`config.mk`:
```
export PLATFORM = ihp-sg13g2
export DESIGN_NAME = pc_sequencer
export DESIGN_NICKNAME = d
export VERILOG_FILES = /design/src/rtl/pc_sequencer.sv
export SDC_FILE = /design/constraint.sdc
export NUM_CORES = 1
export LEC_CHECK = 0
export ABC_AREA = 1
export BUFFER_PORTS_ARGS = -buffer_cell sg13g2_buf_1
export CORE_MARGIN = 25
export CORE_UTILIZATION = 52
export CTS_CLUSTER_SIZE = 5
export DETAILED_ROUTE_END_ITERATION = 7
export PLACE_DENSITY_LB_ADDON = 0.08
export SYNTH_ARGS = -nofsm -noshare
export SYNTH_HDL_FRONTEND = slang
export SYNTH_SLANG_ARGS = --single-unit
```
`constraint.sdc`:
```
create_clock -name clk -period 2.65 [get_ports clk]
set_input_delay 0.53 -clock clk [delete_from_list [all_inputs] [get_ports clk]]
set_output_delay 0.53 -clock clk [all_outputs]
set_load 0.05 [all_outputs]
```
`src/rtl/pc_sequencer.sv`:
```
// pc_sequencer: IF-stage controller choosing the next PC (hold / increment / redirect),
// flagging valid fetches, flushing IF/ID on redirects and counting fetched instructions.
module pc_sequencer #(
    parameter int           N            = 32,
    parameter int           INSTR_BYTES  = 4,
    parameter logic [N-1:0] RESET_PC     = '0,
    parameter int           FLUSH_CYCLES = 1
) (
    input  logic         clk,
    input  logic         reset,
    input  logic         start,
    input  logic [N-1:0] pc_q,
    input  logic         stall,
    input  logic         branch_taken,
    input  logic [N-1:0] branch_target,
    input  logic         halt_req,
    output logic [N-1:0] pc_next,
    output logic         if_valid,
    output logic         flush_o,
    output logic         halted,
    output logic         misaligned,
    output logic [31:0]  fetch_count
);
    localparam int           ALIGN_BITS = $clog2(INSTR_BYTES);
    localparam logic [N-1:0] INC        = N'(INSTR_BYTES);
    localparam logic [2:0]   BUBBLES    = 3'(FLUSH_CYCLES);

    typedef enum logic [1:0] {IDLE, FETCH, REDIRECT, HALT} state_t;

    state_t     state, state_nx;
    logic [2:0] cnt, cnt_nx;
    logic       set_mis;
    logic       count_en;
    logic       target_ok;

    assign target_ok = branch_target[ALIGN_BITS-1:0] == '0;
    assign halted    = state == HALT;

    // next-state and combinational fetch outputs; priority halt > branch > stall > sequential
    always_comb begin
        state_nx = state;
        cnt_nx   = cnt;
        pc_next  = pc_q;
        if_valid = 1'b0;
        flush_o  = 1'b0;
        set_mis  = 1'b0;
        count_en = 1'b0;
        case (state)
            IDLE: begin
                pc_next  = RESET_PC;
                state_nx = start ? FETCH : IDLE;
            end
            FETCH: begin
                if (halt_req) begin
                    flush_o  = 1'b1;
                    state_nx = HALT;
                end else if (branch_taken) begin
                    flush_o = 1'b1;
                    if (target_ok) begin
                        pc_next  = branch_target;
                        cnt_nx   = BUBBLES;
                        state_nx = REDIRECT;
                    end else begin
                        set_mis  = 1'b1;
                        state_nx = HALT;
                    end
                end else begin
                    if_valid = 1'b1;
                    if (!stall) begin
                        pc_next  = pc_q + INC;
                        count_en = 1'b1;
                    end
                end
            end
            REDIRECT: begin
                if (halt_req) begin
                    state_nx = HALT;
                end else begin
                    cnt_nx   = cnt - 3'd1;
                    state_nx = (cnt <= 3'd1) ? FETCH : REDIRECT;
                end
            end
            default: state_nx = HALT;
        endcase
    end

    // state register and bubble counter
    always_ff @(posedge clk or posedge reset) begin
        if (reset) begin
            state <= IDLE;
            cnt   <= 3'd0;
        end else begin
            state <= state_nx;
            cnt   <= cnt_nx;
        end
    end

    // sticky misaligned-target flag, cleared only by reset
    always_ff @(posedge clk or posedge reset) begin
        if (reset)
            misaligned <= 1'b0;
        else if (set_mis)
            misaligned <= 1'b1;
    end

    // saturating count of accepted sequential fetches
    always_ff @(posedge clk or posedge reset) begin
        if (reset)
            fetch_count <= 32'd0;
        else if (count_en && fetch_count != 32'hFFFF_FFFF)
            fetch_count <= fetch_count + 32'd1;
    end
endmodule
```
==> run summary, run 1 <==
commonest non-fill, non-tap cell in the layout: buf_1
post-route ant nets: 0
Hold Path Origin: fetch_count[15]
most frequent cells in the layout: 180 x buf_1, 68 x inv_1, 62 x nand2_1
Clock Latency Late Sink: 220 ps
Area Overhead vs Synth: 27.9%
DRC viols: 0
outcome: finished, final reports clean
clk buf depth: 2
part of the power in the clock network: 19.8%
max-fanout violation count: 0
nets: 756
crit path buf inv count: 5
Area contributors post-synth: dfrbpq_1 31%, o21ai_1 8.7%, nand2_1 7.7%
Final Max Slew Viols: 0
Cell variety after synth: 31
fin crit share: 98.3%
I/O pins: 138
post-DP HPWL: 14.4 mm
antenna cells: 0
post-synthesis register bit count: 38
Tapcell Cnt: 0
die width: 157 µm
initial antenna violation count: 0
Synth top area share: 31.4%
area of the core: 10800 µm²
Num CTS Buffers: 9
sequential share of the synthesized area: 31.4%
Logic pwr share: 18.7%
Die ar.: 24600 µm²
wire per inst: 25.4 µm
Crit path arrival time: 2070 ps
crit-path max FO: 5
Initial DRC Count: 336
Reg clk slew, reported paths: 40 ps
Clock Sinks: 38
startpoint class of the critical path: input port
worst setup path start: stall
worst-path cell chain: buf_16 -> inv_8 -> nor2b_2 -> nand3_1 -> nor3_2 -> nand4_1 -> nor3_2 -> nand3_1 -> buf_4 -> nor3_2 -> buf_1 -> nand4_1 -> nand3_1 -> a21oi_2 -> buf_8
Rel. slew slack: 86.4%
FP Rows: 27
maximum number of pins on one net before global-route repair: 9
number of setup violations in the final report: 0
Pleak: 231 nW
CP max-delay cell: nand4_1
vias in the first global route: 3885
Synth Warn #: 1
TritonRoute pass-1 iters: 5
net switching power: 0.000281 W
DP Worst Slack: -6.41 ps
Slew @ Worst Pin: 341 ps
gr usage total: 9.40%
final worst slack: 45.6 ps
placed cell area: 7150 µm²
RSZ-0062 raised after global routing: true
sequential group share of total power: 61.6%
crit path kind: input port to primary output
Pwr per Cell Area: 166 nW/µm²
final WL: 17.5 mm
die height: 157 µm
Port Buffers: 137
Starting Density: 54.8%
Top delay family on crit path: simple AND/OR/NAND/NOR gates
syn avg cell area: 12.1 µm²
final instance area: 7590 µm²
first-pass GRT wire length: 25.9 mm
Syn Nets: 562
CP max stage delay: 190 ps
vias post-DR: 4040
fillers: 607
worst vdd ir: 2710 µV
CTS H-tree lvls: 3
Fmax: 384 MHz
Mapped Area: 5930 µm²
CTS root buf: buf_4
min-delay worst type: register to register
Required @ worst endpoint: 2120 ps
max cap viols: 0
critical register-to-register path startpoint: fetch_count[0]
CTS tree: built
Final min period: 2600 ps
share of cells above drive strength 1: 8.60%
Internal: 0.000982 W
Post-Syn Instances: 492
switching fraction of total power: 22.3%
CP Capture Type: primary output
Final Hold Violating Endpoints: 0
Vias/cell: 5.89
area leader, netlist: dfrbpq_1
grt total ovfl: 0
clock skew: 6.33 ps
routability cong.: 0.587
==> routing by layer <==
metal   global-route usage [%]  routed length [µm]  part of all wire [%]
Metal2                    23.1                8720                    50
Metal3                    15.3                8020                    46
Metal4                  0.0939                 675                   3.9
Metal5                       0                  42                  0.24
==> final timing paths <==
check | endpoint | slack [ps] | cells after the start
hold reg to reg | fetch_count[15] | 290 | 1
min in group asynchronous | cnt[1] | 630 | 2
setup reg to reg | fetch_count[18] | 790 | 12
hold / removal | fetch_count[15] | 290 | 1
setup / recovery | pc_next[31] | 50 | 15
max in group asynchronous | fetch_count[6] | 1450 | 4
==> sequential cells by signal, summed over array words and instances (netlist names) <==
name and flops:
misaligned 1, cnt 3, state 2, fetch_count 32
==> timing repair <==
action                                  4_1_cts  5_1_grt
cloned                                        0        0
setup buffers                                10        9
pin swaps                                     4       14
gates resized for setup                       2       27
endpoints found under the setup margin        1       14
hold buffers                                  0        0
==> cell type report <==
class                      count  area [µm²]  share of cell area, %
timing repair buffer         201        1710                   22.5
multi-input combinational    364        3470                   45.7
clock buffer                   9         131                   1.72
sequential                    38        1860                   24.5
clock inverter                 2        10.9                  0.143
inverter                      72         414                   5.45
==> cell usage after synthesis <==
cell type  instances
xnor2_1           20
a221oi_1          11
and3_1             4
nor2_1            52
nor2b_2            2
dfrbpq_1          38
a21oi_1           40
nand3b_1           2
buf_1              8
a21o_1             4
nand2_2            5
and2_1             2
o21ai_1           57
nand2_1           63
inv_8              1
buf_4              3
nand3_1           38
xor2_1             5
nand4_1           12
or2_1              1
a22oi_1            9
nor3_1            12
nor2b_1            9
nor3_2             4
nand2b_1           4
nor4_1             4
buf_2              2
inv_2              4
buf_8              5
inv_1             67
nor2_2             4
==> logic make-up after synthesis <==
logic type,after synthesis,share of synthesized area [%]
AOI/OAI and AO/OA,121,20.0
and+or+nand+nor,218,31.6
xor gates and xnor gates,25,6.11
DFF,38,31.4
buffers and inverters,90,10.9
==> power by group through the flow <==
stage	Clock (W)	Sequential, W	Combinational [W]
floorplan	0	0.000790	0.000130
global placement	0	0.000786	0.000217
detailed placement	0	0.000787	0.000221
CTS	0.000258	0.000778	0.000223
global route	0.000277	0.000778	0.000254
finish	0.000250	0.000778	0.000236
==> per-stage QoR <==
stage                     hold WS, ps  utilization (%)  instances  power, W  setup TNS (ps)
final                             295             70.1        686   0.00126               0
after global routing              315             70.1        686   0.00131           -85.6
after floorplan                   284                -        492  0.000920               0
after global placement            276             66.0        656   0.00100               0
after detailed placement          284             66.0        656   0.00101           -6.41
after CTS                         297             68.1        677   0.00126               0
Power figures use the tool's default switching activity.
==> inputs of run 2 (changes only) <==
--- a/config.mk
+++ b/config.mk
@@ -8,7 +8,7 @@
 export ABC_AREA = 1
 export BUFFER_PORTS_ARGS = -buffer_cell sg13g2_buf_1
 export CORE_MARGIN = 25
-export CORE_UTILIZATION = 52
+export CORE_UTILIZATION = 50
 export CTS_CLUSTER_SIZE = 5
 export DETAILED_ROUTE_END_ITERATION = 7
 export PLACE_DENSITY_LB_ADDON = 0.08
==> run 2 against run 1 <==
Effect of this change:
- first-iteration DRC count is 11% lower
- non-clock buffer count is 8 lower
- combinational power about the same
- setup slack got worse by 36 ps
- power is 0.32% higher
- utilization shrank 4.5 points
- sequential share of layout area up 0.19 points
- die area up 2.7%
- clock power is 2% higher
- maximum frequency shrank 1.4%
- largest power group unchanged
==> run summary, run 2 (synthesized netlist as in run 1, its figures left out) <==
Most flops, register: fetch_count
area of the core: 11500 µm² (+6.0%)
largest registers: fetch_count (32), cnt (3), state (2)
most frequent cells in the layout: 174 x buf_1, 68 x inv_1, 60 x nand2_1
antenna cells: 0 (unchanged)
Starting Density: 51.7% (-3.1 points)
grt Metal4 use: 0.369% (+0.27 points)
gr usage total: 9.02% (-0.38 points)
vias post-DR: 3940 (-2.5%)
switching fraction of total power: 22.5% (+0.21 points)
final WL: 17.3 mm (-0.86%)
placed cells: 660 (+0.61%)
initial antenna violation count: 0 (unchanged)
Fmax: 379 MHz (-1.4%)
Crit path arrival time: 2110 ps (+40 ps)
worst vdd ir: 2220 µV (-18%)
die width: 159 µm (+1.4%)
grt total ovfl: 0 (unchanged)
vias in the first global route: 3889 (+0.10%)
DRC viols: 0 (unchanged)
CTS H-tree lvls: 3 (unchanged)
Final Hold Violating Endpoints: 0 (unchanged)
Reg clk slew, reported paths: 40 ps (about the same)
TritonRoute pass-1 iters: 4 (-1)
FF/Latch Area: 1860 µm² (unchanged)
Required @ worst endpoint: 2120 ps (about the same)
CP Capture Type: primary output
GRT busiest layer: Metal2
die height: 159 µm (+1.4%)
CTS tree: built
Largest register FFs: 32 (unchanged)
crit path kind: input port to primary output
Vias/cell: 5.81 (-1.3%)
Reg2Reg Depth: 13 (+1)
Tapcell Cnt: 0 (unchanged)
final non-filler cell total: 678 (-1.2%)
Pleak: 275 nW (+19%)
startpoint class of the critical path: input port
Clock Sinks: 38 (unchanged)
Num CTS Buffers: 9 (unchanged)
max-fanout violation count: 0 (unchanged)
wire per inst: 25.5 µm (+0.30%)
net switching power: 0.000285 W (+1.3%)
clock skew: 4.35 ps (-1.98 ps)
CP max-delay cell: nand4_1
first-pass GRT wire length: 26.2 mm (+1.1%)
I/O pins: 138 (unchanged)
Pwr per Cell Area: 168 nW/µm² (+1.1%)
maximum number of pins on one net before global-route repair: 9 (unchanged)
Port Buffers: 137 (unchanged)
Area Overhead vs Synth: 26.9%
Clock Latency Late Sink: 220 ps (about the same)
FP Rows: 28 (+3.7%)
GR Layer Usage Metal3: 15.1% (-0.22 points)
fillers: 673 (+11%)
clk buf depth: 2 (unchanged)
post-DP HPWL: 14.5 mm (+0.26%)
Slew @ Worst Pin: 390 ps (+49.1 ps)
part of the power in the clock network: 20.1% (+0.3 points)
sequential group share of total power: 61.3% (-0.3 points)
Final Max Slew Viols: 0 (unchanged)
CP max stage delay: 210 ps (+20 ps)
outcome: finished, final reports clean
max cap viols: 0 (unchanged)
GR Layer Usage Metal2: 21.3% (-1.8 points)
fin crit share: 99.6% (+1.3 points)
nets: 748 (-1.1%)
commonest non-fill, non-tap cell in the layout: buf_1
Hold Buf Count CTS: 0 (unchanged)
RSZ-0062 raised after global routing: true
worst-path cell chain: buf_16 -> inv_8 -> nor2b_2 -> nand3_1 -> nor3_2 -> nand4_1 -> nor3_2 -> nand3_1 -> nor3_2 -> buf_1 -> nand4_1 -> nand3_1 -> a21oi_2 -> buf_8
Logic pwr share: 18.6% (about the same)
Final min period: 2640 ps (+35.8 ps)
CTS root buf: buf_4
area of the multi-input gates: 3470 µm² (+0.10%)
post-route ant nets: 0 (unchanged)
total power: 0.00127 W (+0.32%)
Initial DRC Count: 299 (-11%)
crit-path max FO: 4 (-1)
routability cong.: 0.587 (about the same)
Die ar.: 25300 µm² (+2.7%)
Rel. slew slack: 84.4% (-2.0 points)
share of cells above drive strength 1: 8.55% (-0.046 points)
min-delay worst type: register to register
number of setup violations in the final report: 0 (unchanged)
hold depth: 1 (unchanged)
Internal: 0.000982 W (about the same)
[run 2: changes by cell type in the layout (fill, tap and decap cells not counted), sizes merged]
cell  previous run  this run
buf            210       202
[run 2: final cells by class]
class	count	area share [%]
clock buffers	9	1.73
clock inverters	2	0.145
inverters	72	5.49
multi-input cells	364	46.1
flip-flops and latches	38	24.7
repair buffers	193	21.9
[run 2: critical path: cells and delay by family]
kind | cells | cell delay [ps]
buffers and inverters | 4 | 290
AND/OR/NAND/NOR | 9 | 1220
AO/OA/AOI/OAI | 1 | 70
[run 2: path summary, 6_finish.rpt]
path | start | endpoint | slack (ps)
max | stall | pc_next[31] | 10
min in group asynchronous | reset | fetch_count[13] | 660
min reg2reg | fetch_count[25] | fetch_count[25] | 290
max reg2reg | fetch_count[1] | fetch_count[3] | 720
max in group asynchronous | reset | fetch_count[9] | 1470
min | fetch_count[25] | fetch_count[25] | 290
[run 2: layer usage]
metal | up-vias | routed length, µm
Metal2 | 1789 | 8680
Metal3 | 91 | 8070
Metal1 | 2058 | -
Metal4 | 2 | 536
Metal5 | - | 13
[run 2: repair_timing]
action / CTS / global route
endpoints found under the setup margin: 1 / 12
setup buffers: 2 / 6
resized for setup: 0 / 30
pin swaps: 0 / 12
endpoints found under the hold margin: 0 / 0
[run 2: stage by stage]
step	setup slack (ps)	util (%)	area, µm²	TNS [ps]	hold WS, ps
2_1_floorplan	153	-	5930	0	284
3_3_place_gp	77.1	62.5	7180	0	279
3_5_place_dp	-12.8	62.5	7180	-12.8	286
4_1_cts	30.0	63.9	7340	0	298
5_1_grt	-111	65.6	7530	-337	308
6_report	9.79	65.6	7530	0	295
[run 2: power groups by stage]
stage,Combinational [W],Clock [W],Sequential (W)
final,0.000236,0.000254,0.000777
after CTS,0.000223,0.000260,0.000777
after floorplan,0.000130,0,0.000790
after global placement,0.000219,0,0.000786
after global routing,0.000255,0.000284,0.000777
after detailed placement,0.000222,0,0.000786
==> inputs of run 3 (changes only) <==
--- a/config.mk
+++ b/config.mk
@@ -12,6 +12,7 @@
 export CTS_CLUSTER_SIZE = 5
 export DETAILED_ROUTE_END_ITERATION = 7
 export PLACE_DENSITY_LB_ADDON = 0.08
+export REMOVE_ABC_BUFFERS = 1
 export SYNTH_ARGS = -nofsm -noshare
 export SYNTH_HDL_FRONTEND = slang
 export SYNTH_SLANG_ARGS = --single-unit
==> run 3 against run 2 <==
Effect of this change:
- hold slack worse by 3.7 ps
- sequential share of layout area down 0.94 points
- via count up 0.89%
- die area unchanged
- utilization up 2.6 points
- final cell count down 0.44%
- clock skew up 0.92 ps
- sequential cell count unchanged
- largest power group unchanged
- register-to-register slack worse by 20 ps
- setup slack better by 61 ps
- non-clock buffer count down 3
- clock power down 2%
==> run summary, run 3 (synthesized netlist as in run 1, its figures left out) <==
CP Capture Type: primary output
routability cong.: 0.574 (-2.2%)
crit-path max FO: 5 (+1)
Port Buffers: 137 (unchanged)
worst-path cell chain: buf_4 -> inv_8 -> nor2b_2 -> nand3_1 -> nor3_2 -> nand4_1 -> nor3_2 -> nand3_1 -> buf_4 -> nor3_2 -> nand3_1 -> nand2_1 -> nand3_1 -> a21oi_2 -> buf_8
crit path buf inv count: 4 (unchanged)
Starting Density: 51.7% (unchanged)
Top delay family on crit path: simple AND/OR/NAND/NOR gates
sequential group share of total power: 60.2% (-1.1 points)
Final min period: 2580 ps (-60.8 ps)
antenna cells: 0 (unchanged)
number of setup violations in the final report: 0 (unchanged)
TritonRoute pass-1 iters: 4 (unchanged)
Final Max Slew Viols: 0 (unchanged)
Num CTS Buffers: 9 (unchanged)
max cap viols: 0 (unchanged)
Hold Path Origin: fetch_count[30]
max-fanout violation count: 0 (unchanged)
Required @ worst endpoint: 2120 ps (about the same)
share of cells above drive strength 1: 11.7% (+3.1 points)
first-pass GRT wire length: 26.6 mm (+1.3%)
hold worst-path end: fetch_count[30]
Internal: 0.00101 W (+2.5%)
Pwr per Cell Area: 165 nW/µm² (-1.9%)
Reg clk slew, reported paths: 40 ps (about the same)
crit path kind: input port to primary output
final non-filler cell total: 675 (-0.44%)
gr usage total: 9.16% (+0.14 points)
total power: 0.00129 W (+2.0%)
clk buf depth: 2 (unchanged)
Tapcell Cnt: 0 (unchanged)
post-route ant nets: 0 (unchanged)
most frequent cells in the layout: 149 x buf_1, 68 x inv_1, 61 x nand2_1
initial antenna violation count: 0 (unchanged)
clock skew: 5.27 ps (+0.916 ps)
wire per inst: 26.1 µm (+2.4%)
placed cell area: 7550 µm² (+5.2%)
CTS H-tree lvls: 3 (unchanged)
Largest register FFs: 32 (unchanged)
Slew @ Worst Pin: 255 ps (-135 ps)
Top cell by count, worst path: nand3_1
Most flops, register: fetch_count
final WL: 17.6 mm (+2.0%)
Vias/cell: 5.89 (+1.3%)
net switching power: 0.000286 W (+0.24%)
final instance area: 7830 µm² (+3.9%)
area of the core: 11500 µm² (unchanged)
R2R Path End: fetch_count[3]
Logic pwr share: 20.5% (+1.9 points)
die height: 159 µm (unchanged)
CP max stage delay: 170 ps (-40 ps)
Reg2Reg Depth: 13 (unchanged)
I/O pins: 138 (unchanged)
vias post-DR: 3975 (+0.89%)
largest registers: fetch_count (32), cnt (3), state (2)
nets: 745 (-0.40%)
FF-to-FF setup slack: 700 ps (-20 ps)
DRC viols: 0 (unchanged)
CTS root buf: buf_4
fin crit share: 97.3% (-2.3 points)
Clock Latency Late Sink: 220 ps (about the same)
Rel. slew slack: 89.8% (+5.4 points)
die width: 159 µm (unchanged)
placed cells: 655 (-0.76%)
min-delay worst type: register to register
Clock Sinks: 38 (unchanged)
Area Overhead vs Synth: 31.9%
startpoint class of the critical path: input port
Fin Hold WS: 291 ps (-3.75 ps)
FP Rows: 28 (unchanged)
vias in the first global route: 3932 (+1.1%)
outcome: finished, final reports clean
maximum number of pins on one net before global-route repair: 9 (unchanged)
worst vdd ir: 2110 µV (-4.9%)
Die ar.: 25300 µm² (unchanged)
Final Hold Violating Endpoints: 0 (unchanged)
Fmax: 388 MHz (+2.4%)
commonest non-fill, non-tap cell in the layout: buf_1
hold depth: 1 (unchanged)
Crit path arrival time: 2050 ps (-60 ps)
Pleak: 270 nW (-1.7%)
part of the power in the clock network: 19.3% (-0.8 points)
CP max-delay cell: nand4_1
switching fraction of total power: 22.1% (-0.38 points)
post-DP HPWL: 15.1 mm (+4.3%)
grt total ovfl: 0 (unchanged)
CTS tree: built
critical register-to-register path startpoint: fetch_count[0]
Initial DRC Count: 329 (+10%)
## run 3: repair_timing
action                     in CTS  in global routing
pin swaps                       0                  9
gates resized for setup         0                 17
setup endpoints to repair       1                 10
setup buffers                   1                  8
cloned                          0                  0
hold buffers                    0                  0
## run 3: power by group through the flow
| stage | logic [W] | clock network, W | registers, W |
|---|---|---|---|
| global placement | 0.000256 | 0 | 0.000786 |
| detailed placement | 0.000259 | 0 | 0.000787 |
| floorplan | 0.000118 | 0 | 0.000790 |
| finish | 0.000265 | 0.000250 | 0.000778 |
| CTS | 0.000260 | 0.000257 | 0.000778 |
| global route | 0.000285 | 0.000279 | 0.000778 |
## run 3: worst reg2reg max path, delay by kind of cell (launching register included)
family	cells	stage delay, ps
and+or+nand+nor	10	1300
DFF	1	250
AOI/OAI and AO/OA	1	70
buffers and inverters	2	220
## run 3: layout make-up
class                           count  area (µm²)
Fill cell                         634        3650
Inverter                           72         414
Multi-Input combinational cell    364        3470
Timing Repair Buffer              190        1950
Clock buffer                        9         131
Sequential cell                    38        1860
Clock inverter                      2        10.9
## run 3: how the worst max path moves through the flow
stage	startpoint	endpoint	slack, ps	depth (start not counted)
global route	stall	pc_next[31]	-30	15
CTS	stall	pc_next[31]	30	14
global placement	pc_q[18]	pc_next[30]	90	14
floorplan	branch_target[1]	pc_next[3]	120	7
finish	stall	pc_next[31]	70	15
detailed placement	stall	pc_next[31]	7	14
## run 3: stage by stage
| stage | utilization [%] | setup slack, ps | setup TNS [ps] |
|---|---|---|---|
| 3_5_place_dp | 65.8 | 7.48 | 0 |
| 5_1_grt | 68.2 | -26.7 | -33.2 |
| 2_1_floorplan | - | 117 | 0 |
| 4_1_cts | 67.1 | 34.5 | 0 |
| 6_report | 68.2 | 70.6 | 0 |
| 3_3_place_gp | 65.8 | 87.5 | 0 |
## run 3: layer usage
layer   GRT usage (%)  routed length, µm
Metal2           22.7               8840
Metal3           14.8               8060
Metal4              0                745
Metal5              0                  0
